`config.mk`:
```
export PLATFORM = ihp-sg13g2
export DESIGN_NAME = microwave_timer
export DESIGN_NICKNAME = d
export VERILOG_FILES = /design/src/rtl/microwave_timer.sv
export SDC_FILE = /design/constraint.sdc
export NUM_CORES = 1
export LEC_CHECK = 0
export BUFFER_PORTS_ARGS = -buffer_cell sg13g2_buf_2
export CORE_UTILIZATION = 55
export CTS_CLUSTER_DIAMETER = 150
export CTS_CLUSTER_SIZE = 4
export DETAILED_ROUTE_END_ITERATION = 7
export GPL_TIMING_DRIVEN = 0
export PLACE_DENSITY = 0.75
export REMOVE_ABC_BUFFERS = 1
export SLEW_MARGIN = 20
export SYNTH_ARGS = -nofsm -noshare
export SYNTH_HDL_FRONTEND = slang
export SYNTH_SLANG_ARGS = --single-unit
```
`constraint.sdc`:
```
create_clock -name clk -period 2.5 [get_ports clk]
set_input_delay 0.25 -clock clk [delete_from_list [all_inputs] [get_ports clk]]
set_output_delay 0.25 -clock clk [all_outputs]
set_load 0.05 [all_outputs]
```
`src/rtl/microwave_timer.sv`:
```
// Countdown timer for a microwave oven: keypad sets the time, a prescaled tick counts it down
// while the oven heats, and one-cycle start/finish pulses go to the oven FSM.
module microwave_timer #(
  parameter int TICK_DIV = 50_000_000,
  parameter int STEP_SEC = 30,
  parameter int MAX_SEC  = 990
) (
  input  logic       clk,
  input  logic       nrst,
  input  logic       door,
  input  logic       key_add,
  input  logic       key_start,
  input  logic       key_cancel,
  input  logic       heat,
  output logic       start,
  output logic       finish,
  output logic [9:0] remaining,
  output logic       busy
);

  typedef enum logic [1:0] {IDLE, RUN, DONE} state_t;

  localparam int PW = (TICK_DIV > 1) ? $clog2(TICK_DIV) : 1;
  localparam logic [PW-1:0] PRE_LAST = PW'(TICK_DIV - 1);
  localparam logic [10:0]   STEP11   = 11'(STEP_SEC);
  localparam logic [10:0]   MAX11    = 11'(MAX_SEC);

  state_t        state, state_next;
  logic [PW-1:0] prescale, prescale_next;
  logic [9:0]    remaining_next;
  logic          start_next, finish_next;
  logic          tick;
  logic [10:0]   add_sum;
  logic [9:0]    add_sat;

  assign busy = (state != IDLE);
  assign tick = (state == RUN) && heat && (prescale == PRE_LAST);

  // A key_add coinciding with a second tick folds the decrement into the sum.
  always_comb begin
    add_sum = {1'b0, remaining} + STEP11 - (tick ? 11'd1 : 11'd0);
    add_sat = (add_sum > MAX11) ? MAX11[9:0] : add_sum[9:0];
  end

  always_comb begin
    state_next     = state;
    prescale_next  = prescale;
    remaining_next = remaining;
    start_next     = 1'b0;
    finish_next    = 1'b0;
    case (state)
      IDLE: begin
        prescale_next = '0;
        if (key_cancel) begin
          remaining_next = '0;
        end else if (key_start) begin
          if (!door) begin
            if (remaining == '0) remaining_next = STEP11[9:0];
            state_next = RUN;
            start_next = 1'b1;
          end
        end else if (key_add) begin
          remaining_next = add_sat;
        end
      end
      RUN: begin
        if (heat) prescale_next = tick ? '0 : prescale + PW'(1);
        if (key_cancel) begin
          remaining_next = '0;
          prescale_next  = '0;
          state_next     = DONE;
          finish_next    = 1'b1;
        end else if (key_add && !key_start) begin
          remaining_next = add_sat;
        end else if (tick) begin
          if (remaining > 10'd1) begin
            remaining_next = remaining - 10'd1;
          end else begin
            remaining_next = '0;
            state_next     = DONE;
            finish_next    = 1'b1;
          end
        end
      end
      DONE: begin
        prescale_next = '0;
        state_next    = IDLE;
      end
      default: begin
        state_next    = IDLE;
        prescale_next = '0;
      end
    endcase
  end

  always_ff @(posedge clk or negedge nrst) begin
    if (!nrst) begin
      state     <= IDLE;
      prescale  <= '0;
      remaining <= '0;
      start     <= 1'b0;
      finish    <= 1'b0;
    end else begin
      state     <= state_next;
      prescale  <= prescale_next;
      remaining <= remaining_next;
      start     <= start_next;
      finish    <= finish_next;
    end
  end

endmodule

```
`ihp-sg13g2_excerpts/config.mk`:
```
# From ihp-sg13g2/config.mk (excerpt)
# A value set with ?= is a default, which the design's own settings replace.
export DONT_USE_CELLS += \
sg13g2_lgcp_1 \
sg13g2_sighold \
sg13g2_slgcp_1 \
sg13g2_dfrbp_2
export MIN_ROUTING_LAYER    ?= Metal2
export MAX_ROUTING_LAYER    ?= Metal5
```
`ihp-sg13g2_excerpts/tech.lef`:
```
# From ihp-sg13g2/lef/sg13g2_tech.lef (excerpt)
LAYER Metal1
  TYPE ROUTING ;
  DIRECTION HORIZONTAL ;
  PITCH 0.42 ;
  WIDTH 0.16 ;
END Metal1
LAYER Metal2
  TYPE ROUTING ;
  DIRECTION VERTICAL ;
  PITCH 0.48 ;
  WIDTH 0.20 ;
END Metal2
LAYER Metal3
  TYPE ROUTING ;
  DIRECTION HORIZONTAL ;
  PITCH 0.42 ;
  WIDTH 0.20 ;
END Metal3
LAYER Metal4
  TYPE ROUTING ;
  DIRECTION VERTICAL ;
  PITCH 0.48 ;
  WIDTH 0.20 ;
END Metal4
LAYER Metal5
  TYPE ROUTING ;
  DIRECTION HORIZONTAL ;
  PITCH 0.42 ;
  WIDTH 0.20 ;
END Metal5
# From ihp-sg13g2/lef/sg13g2_stdcell.lef (excerpt)
SITE CoreSite
  CLASS CORE ;
  SIZE 0.48 BY 3.78 ;
END CoreSite
```
`ihp-sg13g2_excerpts/setRC.tcl`:
```
# From ihp-sg13g2/setRC.tcl (excerpt)
# kohm/um and pF/um, for estimates until the routed wires are extracted.
set_layer_rc -layer Metal2 -resistance 2.53519E-03 -capacitance 1.69121E-04
set_layer_rc -layer Metal3 -resistance 1.54329E-03 -capacitance 1.82832E-04
set_layer_rc -layer Metal4 -resistance 6.31424E-04 -capacitance 1.66454E-04
set_layer_rc -layer Metal5 -resistance 6.84051E-04 -capacitance 8.57431E-05
set_wire_rc -signal -resistance 2.07259E-03 -capacitance 1.73072E-04
set_wire_rc -clock -resistance 2.48603E-03 -capacitance 1.44812E-04
```
`ihp-sg13g2_excerpts/cells.lib`:
```
/* Excerpt of the cell library that the flow read, with its values unchanged. It holds, for a
   selection of cell families, the type with the most instances after synthesis of run 1. Some cells
   of the worst setup path after layout of run 1 are included. Some of that path's arcs have their
   delay table, in full. Other cells, attributes and tables are omitted. */
/* ihp-sg13g2/lib/sg13g2_stdcell_typ_1p20V_25C.lib */
library (sg13g2_stdcell_typ_1p20V_25C) {
  delay_model : table_lookup;
  capacitive_load_unit (1,pf);
  leakage_power_unit : "1pW";
  time_unit : "1ns";
  voltage_unit : "1V";
  input_threshold_pct_fall : 50;
  input_threshold_pct_rise : 50;
  nom_temperature : 25;
  nom_voltage : 1.2;
  output_threshold_pct_fall : 50;
  output_threshold_pct_rise : 50;
  slew_lower_threshold_pct_fall : 20;
  slew_lower_threshold_pct_rise : 20;
  slew_upper_threshold_pct_fall : 80;
  slew_upper_threshold_pct_rise : 80;
  operating_conditions (sg13g2_stdcell_typ_1p20V_25C) {
    process : 1;
    temperature : 25;
    voltage : 1.2;
  }
  lu_table_template (TIMING_DELAY_7x7ds1) {
    variable_1 : input_net_transition;
    variable_2 : total_output_net_capacitance;
  }
  cell (sg13g2_a21oi_1) {
    area : 9.072;
    cell_leakage_power : 114.477;
    pin (Y) {
      direction : "output";
      function : "!((A1*A2)+B1)";
    }
    pin (A1) {
      direction : "input";
      capacitance : 0.00301392;
    }
    pin (A2) {
      direction : "input";
      capacitance : 0.00304949;
    }
    pin (B1) {
      direction : "input";
      capacitance : 0.00287829;
    }
  }
  cell (sg13g2_buf_1) {
    area : 7.2576;
    pin (X) {
      direction : "output";
      function : "A";
      timing () {
        related_pin : "A";
        timing_sense : positive_unate;
        timing_type : combinational;
        cell_fall (TIMING_DELAY_7x7ds1) {
          index_1 ("0.0186, 0.0966, 0.174, 0.3294, 0.6408, 1.263, 2.5074");
          index_2 ("0.001, 0.0234, 0.039, 0.0648, 0.108, 0.18, 0.3");
          values ( \
            "0.0526983, 0.107891, 0.142774, 0.200168, 0.296146, 0.455843, 0.722237", \
            "0.0854813, 0.142136, 0.177085, 0.234525, 0.330515, 0.491617, 0.756459", \
            "0.105421, 0.163464, 0.198522, 0.256115, 0.352066, 0.511884, 0.778005", \
            "0.132725, 0.194589, 0.229552, 0.287209, 0.383192, 0.54323, 0.809102", \
            "0.16867, 0.237272, 0.27227, 0.32979, 0.425438, 0.585066, 0.851331", \
            "0.212305, 0.292907, 0.329177, 0.387075, 0.482603, 0.641712, 0.908017", \
            "0.262584, 0.362418, 0.402889, 0.463657, 0.559591, 0.719389, 0.985341" \
          );
        }
      }
    }
    pin (A) {
      direction : "input";
      capacitance : 0.00226339;
    }
  }
  cell (sg13g2_dfrbpq_1) {
    area : 48.9888;
    cell_leakage_power : 510.516;
    pin (Q) {
      direction : "output";
      function : "IQ";
    }
    pin (CLK) {
      direction : "input";
      capacitance : 0.00276968;
    }
    pin (D) {
      direction : "input";
      capacitance : 0.00141962;
    }
    pin (RESET_B) {
      direction : "input";
      capacitance : 0.00508666;
    }
    ff (IQ,IQN) {
      clear : "RESET_B'";
      clocked_on : "CLK";
      next_state : "D";
    }
  }
  cell (sg13g2_nand2_1) {
    area : 7.2576;
    cell_leakage_power : 81.2456;
    pin (Y) {
      direction : "output";
      function : "!(A*B)";
    }
    pin (A) {
      direction : "input";
      capacitance : 0.00288593;
    }
    pin (B) {
      direction : "input";
      capacitance : 0.00297812;
    }
  }
  cell (sg13g2_nand2b_1) {
    area : 9.072;
    pin (Y) {
      direction : "output";
      function : "!(!A_N*B)";
      timing () {
        related_pin : "B";
        timing_sense : negative_unate;
        timing_type : combinational;
        cell_fall (TIMING_DELAY_7x7ds1) {
          index_1 ("0.0186, 0.0966, 0.174, 0.3294, 0.6408, 1.263, 2.5074");
          index_2 ("0.001, 0.0234, 0.039, 0.0648, 0.108, 0.18, 0.3");
          values ( \
            "0.0378554, 0.132506, 0.196462, 0.302053, 0.478916, 0.773413, 1.26427", \
            "0.0611691, 0.167966, 0.232847, 0.338875, 0.515902, 0.81089, 1.30158", \
            "0.0754259, 0.198831, 0.266945, 0.37446, 0.551809, 0.846785, 1.33795", \
            "0.0940075, 0.24977, 0.326231, 0.441276, 0.622631, 0.918241, 1.40941", \
            "0.118875, 0.329258, 0.423382, 0.556032, 0.754215, 1.0608, 1.55492", \
            "0.15409, 0.447406, 0.570418, 0.737968, 0.97323, 1.31611, 1.83709", \
            "0.205912, 0.609021, 0.783527, 1.00924, 1.31097, 1.72908, 2.32408" \
          );
        }
      }
    }
    pin (A_N) {
      direction : "input";
      capacitance : 0.00224218;
    }
    pin (B) {
      direction : "input";
      capacitance : 0.00302537;
    }
  }
  cell (sg13g2_nor2_1) {
    area : 7.2576;
    cell_leakage_power : 82.9235;
    pin (Y) {
      direction : "output";
      function : "!(A+B)";
    }
    pin (A) {
      direction : "input";
      capacitance : 0.00304068;
    }
    pin (B) {
      direction : "input";
      capacitance : 0.00291906;
    }
  }
  cell (sg13g2_nor3_1) {
    area : 9.072;
    pin (Y) {
      direction : "output";
      function : "!(A+B+C)";
      timing () {
        related_pin : "C";
        timing_sense : negative_unate;
        timing_type : combinational;
        cell_rise (TIMING_DELAY_7x7ds1) {
          index_1 ("0.0186, 0.0966, 0.174, 0.3294, 0.6408, 1.263, 2.5074");
          index_2 ("0.001, 0.0234, 0.039, 0.0648, 0.108, 0.18, 0.3");
          values ( \
            "0.05497, 0.255903, 0.392517, 0.618077, 0.995398, 1.62475, 2.67217", \
            "0.079928, 0.28532, 0.42247, 0.648649, 1.02742, 1.6559, 2.70405", \
            "0.0963977, 0.315647, 0.452484, 0.678887, 1.0568, 1.68655, 2.73439", \
            "0.11943, 0.375461, 0.516709, 0.74326, 1.12112, 1.75048, 2.79877", \
            "0.152682, 0.473243, 0.633798, 0.873176, 1.25466, 1.88333, 2.93113", \
            "0.200094, 0.611651, 0.809913, 1.09075, 1.50509, 2.14683, 3.19143", \
            "0.268871, 0.802406, 1.05985, 1.41127, 1.91209, 2.6306, 3.7215" \
          );
        }
      }
    }
    pin (A) {
      direction : "input";
      capacitance : 0.00301098;
    }
    pin (B) {
      direction : "input";
      capacitance : 0.00302226;
    }
    pin (C) {
      direction : "input";
      capacitance : 0.00289876;
    }
  }
  cell (sg13g2_o21ai_1) {
    area : 9.072;
    cell_leakage_power : 126.64;
    pin (Y) {
      direction : "output";
      function : "!((A1+A2)*B1)";
    }
    pin (A1) {
      direction : "input";
      capacitance : 0.00337155;
    }
    pin (A2) {
      direction : "input";
      capacitance : 0.0033406;
    }
    pin (B1) {
      direction : "input";
      capacitance : 0.00320963;
    }
  }
}
```
The excerpt's cells in the synthesized netlist of run 1
Cells by type: nor2_1 (count 48, area 348.4 um^2); dfrbpq_1 (count 40, area 1959.6 um^2); o21ai_1 (count 36, area 326.6 um^2); nand2_1 (count 24, area 174.2 um^2); a21oi_1 (count 18, area 163.3 um^2); nand2b_1 (count 8, area 72.6 um^2); nor3_1 (count 7, area 63.5 um^2); buf_1 (count 7, area 50.8 um^2); types not in the excerpt (23) (count 133, area 1449.5 um^2); all cells (count 321, area 4608.4 um^2).

Slew, load and delay along the final worst setup path of run 1
Extracted parasitics: loads include the wires, and delays are computed at the effective capacitance, not at the whole load.

Kind: reg2reg. Clock arrival at the launching flip-flop: 0.2200 ns.

Arcs: dfrbpq_1 (arc CLK to Q, transitions rise to rise, input wire delay 0.0000 ns, input transition 0.0396 ns, fanout 4, load 0.0162 pF, cell delay 0.2107 ns); nor2b_1 (arc B_N to Y, transitions rise to rise, input wire delay 0.0003 ns, input transition 0.0740 ns, fanout 7, load 0.0273 pF, cell delay 0.2496 ns); nand2b_1 (arc B to Y, transitions rise to fall, input wire delay 0.0002 ns, input transition 0.2368 ns, fanout 1, load 0.0044 pF, cell delay 0.1036 ns); buf_1 (arc A to X, transitions fall to fall, input wire delay 0.0000 ns, input transition 0.0631 ns, fanout 6, load 0.0396 pF, cell delay 0.1633 ns); buf_1 (arc A to X, transitions fall to fall, input wire delay 0.0003 ns, input transition 0.1274 ns, fanout 8, load 0.0394 pF, cell delay 0.1862 ns); nor3_1 (arc C to Y, transitions fall to rise, input wire delay 0.0004 ns, input transition 0.1274 ns, fanout 8, load 0.0383 pF, cell delay 0.4276 ns); nand2_1 (arc A to Y, transitions rise to fall, input wire delay 0.0004 ns, input transition 0.4972 ns, fanout 2, load 0.0087 pF, cell delay 0.1671 ns); a21oi_1 (arc A2 to Y, transitions fall to rise, input wire delay 0.0001 ns, input transition 0.1309 ns, fanout 1, load 0.0053 pF, cell delay 0.1175 ns); a22oi_1 (arc A2 to Y, transitions rise to fall, input wire delay 0.0000 ns, input transition 0.0802 ns, fanout 1, load 0.0052 pF, cell delay 0.0910 ns); nor2_1 (arc A to Y, transitions fall to rise, input wire delay 0.0001 ns, input transition 0.0773 ns, fanout 1, load 0.0032 pF, cell delay 0.0733 ns).

Data arrival time: 2.0119 ns. Required time: 2.5962 ns. Path slack: 0.5843 ns.

==> results of run 1 <==
-- logic make-up (layout without fill, tap and decap cells) --
group	count (synthesis)	count (layout)	synth area share
AND/OR/NAND/NOR	169	169	0.329
XOR/XNOR	19	19	0.0598
flip-flops	40	40	0.425
AO/OA/AOI/OAI	70	70	0.150
buffers and inverters	22	59	0.0323
multiplexers	1	1	0.00394
-- worst max-delay path by stage --
stage                        end  slack (ns)  cells past startpoint
global route        remaining[2]        0.32                      9
finish              remaining[6]        0.58                      9
CTS                 remaining[6]        0.59                      9
floorplan           remaining[6]        0.89                      7
global placement    remaining[2]        0.32                      7
detailed placement  remaining[5]        0.39                     10
-- power groups by stage --
stage	Clock, mW	Combinational [mW]	Sequential [mW]
CTS	0.277	0.374	0.950
finish	0.268	0.374	0.951
floorplan	0	0.173	1.04
global route	0.305	0.409	0.953
detailed placement	0	0.372	0.962
global placement	0	0.318	0.990
-- layer usage --
layer	up-vias	track usage	wire (µm)
Metal5	-	0	0
Metal2	1084	0.190	4250
Metal1	1234	-	-
Metal4	0	0	254
Metal3	62	0.126	3920
-- layout make-up --
cell class                 instances  area, µm²
inverter                          12       65.3
multi-input combinational        259       2500
fill                             450       2960
clock buffer                       9        131
timing repair buffer              38        310
sequential                        40       1960
-- worst max-delay path: cells and delay by family, from the launching register on --
kind,cells,cell delay [ns]
flops,1,0.21
compound gates,2,0.21
buf+inv,2,0.35
simple gates,5,1.02
-- sequential cells by signal (all words and copies together) (netlist names) --
signal,count
remaining,10
prescale,26
state,2
finish,1
start,1
-- cell usage after synthesis (all sizes together) --
master,number
nor2,48
dfrbpq,40
o21ai,36
nand2,24
a21oi,19
nand3,18
and2,12
inv,12
nand4,12
nor2b,12
xnor2,11
buf,10
nand2b,8
xor2,8
a21o,7
and3,7
nor3,7
nor4,6
or2,6
a22oi,5
and4,4
a221oi,3
nand3b,2
or3,2
mux2,1
or4,1
-- stage by stage --
stage          cell area [µm²]   util
6_report                  4970  0.626
5_1_grt                   4970  0.626
4_1_cts                   4970  0.626
3_5_place_dp              4840  0.610
3_3_place_gp              4700  0.592
2_1_floorplan             4530      -
==> impl_metrics.csv, run 1 <==
group,metric,value,unit
cts,clockBufferDepth,2,
global_routing,grt_usage,0.0771,
finish,syn_to_final_growth,7.76,%
cts,postCtsSetupBuffers,0,
power_and_ir_drop,seq_power_share,0.597,
critical_path,cpPeakStageDelay,0.43,ns
placement,place_congestion,0.438,
critical_path,ff2ff_path_depth,9,
placement,port-buffer-count,19,
sta,tightest_slew,0.497,ns
placement,pre_cts_slack,0.395,ns
sta,setup_tns,0,ns
finish,fin_nets,367,
logic_synthesis,netlist_area,0.00461,mm²
logic_synthesis,syn_inst,321,
route,wl_per_cell,23.5,µm
logic_synthesis,synth.distinct_cells,31,
power_and_ir_drop,combPwrFrac,0.234,
sta,timing.slew.headroom,0.802,
critical_path,cp_max_fo,8,
critical_path,endpoint_kind,"flip-flop",
sta,drv_fanout,0,
cts,cts.clk_slew.worst_paths,0.04,ns
sta,rsz0062_at_grt,"no",
power_and_ir_drop,ir_drop,0.00335,V
sta,finalSetupViolations,0,
global_routing,grt_pass1_vias,2377,
route,drt_drc_violations_left,0,
sta,fin_crit_sh,0.766,
power_and_ir_drop,power,1.59,mW
finish,antenna_cells,0,
sta,hold_viol,0,
floorplan,io_pins,20,
critical_path,timing.rr.end,"remaining[6]",
power_and_ir_drop,p_int,1.17,mW
outcome,status,"finished clean",
floorplan,initial_core_util,0.581,
floorplan,die_h,127,µm
critical_path,crit_path_start,"state[0]",
logic_synthesis,synth.yosys.warnings,1,
sta,fin_crit,1.92,ns
finish,mostFrequentLayoutCells,"nor2_1, dfrbpq_1, o21ai_1",
power_and_ir_drop,clkPwrFrac,0.169,
floorplan,die_area,0.0160,mm²
floorplan,core-area,0.00793,mm²
logic_synthesis,yosys.area.top_type,"dfrbpq_1",
finish,drive_gt1_frac,0.0866,
hold_path,worst_hold_path.endpoint,"start",
power_and_ir_drop,switchingPower,0.420,mW
critical_path,cpMostUsedCell,"buf_1",
global_routing,grt_pass1_wl,13.9,mm
critical_path,ff2ff_setup_slack,0.58,ns
critical_path,crit_arrival,2.01,ns
route,drt_pass1_iterations,4,
cts,clock-root-buffer,"buf_4",
critical_path,path_cells,"nor2b_1 > nand2b_1 > buf_1 > buf_1 > nor3_1 > nand2_1 > a21oi_1 > a22oi_1 > nor2_1",
finish,stdcell_count,358,
sta,max_freq,522,MHz
critical_path,setup.worst_path.start_class,"flip-flop",
route,antenna_left,0,
sta,fin_ws,0.584,ns
cts,cts_resized,0,
critical_path,r2r_start,"state[0]",
power_and_ir_drop,power_leakage,199,nW
job,drv_cap,0,
critical_path,crit_required,2.60,ns
cts,htree_levels,3,
global_routing,grt_max_degree,9,
placement,dp_cells,349,
cts,cts_sinks,40,
route,drt_iter0_markers,132,
critical_path,path_class,"reg -> reg",
placement,dp_hpwl,6.57,mm
floorplan,die_x,127,µm
logic_synthesis,syn_avg_cell_area,14.4,µm²
sta,fin_skew,0.00660,ns
floorplan,row_count,23,
logic_synthesis,synth_seq_cells,40,
hold_path,hp-start,"door",
global_routing,gr-total-overflow,0,
cts,ctsHoldBuffers,0,
logic_synthesis,yosys.area.top_type_share,0.425,
finish,layout_commonest_cell,"nor2_1",
route,viasPerCell,6.65,
route,vias,2380,
sta,holdWs,0.167,ns
sta,drv_slew,0,
cts,cts_buffers,9,
route,wirelength,8.43,mm
power_and_ir_drop,p_sw_frac,0.263,
cts,cts_tree,"built",
global_routing,antenna_found_initial,0,
hold_path,hold_path_depth,2,
hold_path,hold_path_class,"in -> reg",
floorplan,tap_cells,0,
power_and_ir_drop,p_per_area,321,mW/mm²
logic_synthesis,ys_top_cells_by_area,"dfrbpq_1, nor2_1, o21ai_1, nand2_1, a21oi_1",
cts,clkLatencyLatePin,0.22,ns
logic_synthesis,seq_area_frac_synth,0.425,
critical_path,crit_slowest_cell,"nor3_1",
Note: power is estimated with default switching activity, not from simulation.
==> run 2: changes to the inputs <==
- clock period: 2.5 -> 1.8 ns (I/O delays scaled with it)
==> run 2 against run 1 <==
  * Final cell count increased by 2.8%
  * Sequential share of layout area decreased by 1.0 points
  * Largest power group unchanged
  * Clock-buffer cell count unchanged
  * Non-clock buffer count increased by 10
  * Core utilization increased by 1.7 points
  * Critical path type is now in -> reg
  * Highest routed layer unchanged
  * Register-to-register slack got worse by 0.44 ns
  * Routed wire length increased by 3.1%
==> impl_metrics.csv, run 2 (synthesis gave the netlist of run 1 again) <==
group,metric,value,unit
finish,reg.largest.list,"prescale x26, remaining x10, state x2",
sta,drv_slew,0,
power_and_ir_drop,p_per_area,440,mW/mm²
sta,finalSetupViolations,0,
finish,syn_to_final_growth,10.7,%
job,drv_cap,0,
finish,layout_commonest_cell,"nor2_1",
critical_path,crit_arrival,1.77,ns
finish,drive_gt1_frac,0.109,
critical_path,path_class,"in -> reg",
floorplan,initial_core_util,0.581,
placement,dp_cells,349,
sta,fin_crit_sh,0.928,
finish,mostFrequentLayoutCells,"nor2_1, dfrbpq_1, o21ai_1",
route,drt_drc_violations_left,0,
floorplan,die_x,127,µm
global_routing,grt_pass1_vias,2385,
sta,fin_crit,1.67,ns
cts,cts.clk_slew.worst_paths,0.04,ns
power_and_ir_drop,power_leakage,193,nW
critical_path,setup.worst_path.start_class,"input port",
global_routing,antenna_found_initial,0,
hold_path,worst_hold_path.endpoint,"start",
finish,antenna_cells,0,
sta,setup_tns,0,ns
floorplan,core-area,0.00793,mm²
outcome,status,"finished clean",
global_routing,grt_pass1_wl,14.1,mm
hold_path,hp-start,"door",
hold_path,hold_path_depth,2,
sta,max_freq,599,MHz
cts,clockBufferDepth,2,
floorplan,row_count,23,
route,wl_per_cell,23.6,µm
cts,clkLatencyLatePin,0.23,ns
finish,regMostFlops,"prescale",
floorplan,io_pins,20,
critical_path,ff2ff_setup_slack,0.14,ns
critical_path,r2r_start,"remaining[2]",
global_routing,grt_max_degree,9,
finish,fin_nets,377,
finish,fillers,441,
placement,port-buffer-count,19,
cts,cts_tree,"built",
finish,stdcell_count,368,
floorplan,tap_cells,0,
placement,dp_hpwl,6.57,mm
critical_path,timing.rr.end,"remaining[4]",
critical_path,cp_max_fo,8,
cts,htree_levels,3,
sta,hold_viol,0,
floorplan,die_h,127,µm
placement,place_congestion,0.438,
sta,fin_skew,0.00662,ns
critical_path,ff2ff_path_depth,9,
power_and_ir_drop,ir_drop,0.00482,V
critical_path,crit_required,1.90,ns
route,viasPerCell,6.58,
cts,clock-root-buffer,"buf_4",
route,wirelength,8.69,mm
global_routing,gr-total-overflow,0,
route,drt_pass1_iterations,4,
power_and_ir_drop,power,2.24,mW
hold_path,hold_path_class,"in -> reg",
global_routing,grt_usage,0.0781,
sta,timing.slew.headroom,0.883,
sta,drv_fanout,0,
route,vias,2423,
critical_path,endpoint_kind,"flip-flop",
sta,tightest_slew,0.292,ns
finish,largest_reg_flops,26,
cts,cts_buffers,9,
floorplan,die_area,0.0160,mm²
route,antenna_left,0,
cts,cts_sinks,40,
route,drt_iter0_markers,84,
## run 2: cell types whose count changed in the layout (fill, tap and decap cells not counted), sizes merged
cell	before	now
buf	47	57
## run 2: worst max-delay path by stage
| stage | cells after the start | slack, ns | to | startpoint |
|---|---|---|---|---|
| 3_3_place_gp | 7 | -0.38 | remaining[2] | state[0] |
| 5_1_grt | 12 | -0.0007 | remaining[2] | heat |
| 2_1_floorplan | 7 | 0.19 | remaining[6] | state[0] |
| 4_1_cts | 7 | 0.003 | prescale[25] | prescale[1] |
| 3_5_place_dp | 10 | -0.24 | remaining[5] | heat |
| 6_report | 12 | 0.13 | remaining[4] | heat |
## run 2: per-layer routing
layer   GRT usage  wire length (µm)
Metal2      0.194              4480
Metal3      0.126              3970
Metal4          0               246
Metal5          0                 0
## run 2: report_power, final
group	internal, mW	switching [mW]	total, mW
Clock	0.183	0.191	0.375
Sequential	1.28	0.0390	1.32
Combinational	0.177	0.369	0.545
## run 2: timing repair
item,in CTS,in global routing
hold buffers,0,0
pin swaps,0,3
resized for setup,3,4
setup endpoints to repair,5,17
setup buffers,0,10
## run 2: final cells by class
type / instances / area, µm² / share of cell area
repair buffers: 48 / 399 / 0.0783
inverters: 12 / 65.3 / 0.0128
clock buffers: 9 / 131 / 0.0256
multi-input cells: 259 / 2550 / 0.499
flip-flops and latches: 40 / 1960 / 0.384
## run 2: through the flow
step,setup slack [ns],hold WS [ns],util,area [µm²]
after floorplan,0.188,0.246,-,4530
after global placement,-0.378,0.284,0.592,4700
after detailed placement,-0.235,0.289,0.610,4840
after CTS,0.00337,0.0891,0.630,5000
after global routing,-0.000734,0.0734,0.643,5100
final,0.130,0.0956,0.643,5100
## run 2: critical path, cell delays in order
cell     delay (ns)
buf_2          0.05
buf_1          0.15
buf_1          0.21
nand4_1        0.23
nor2_1         0.13
nand4_1        0.14
buf_4          0.12
a21oi_2        0.07
buf_1          0.18
nand2_1        0.10
nor2_1         0.12
a22oi_1        0.09
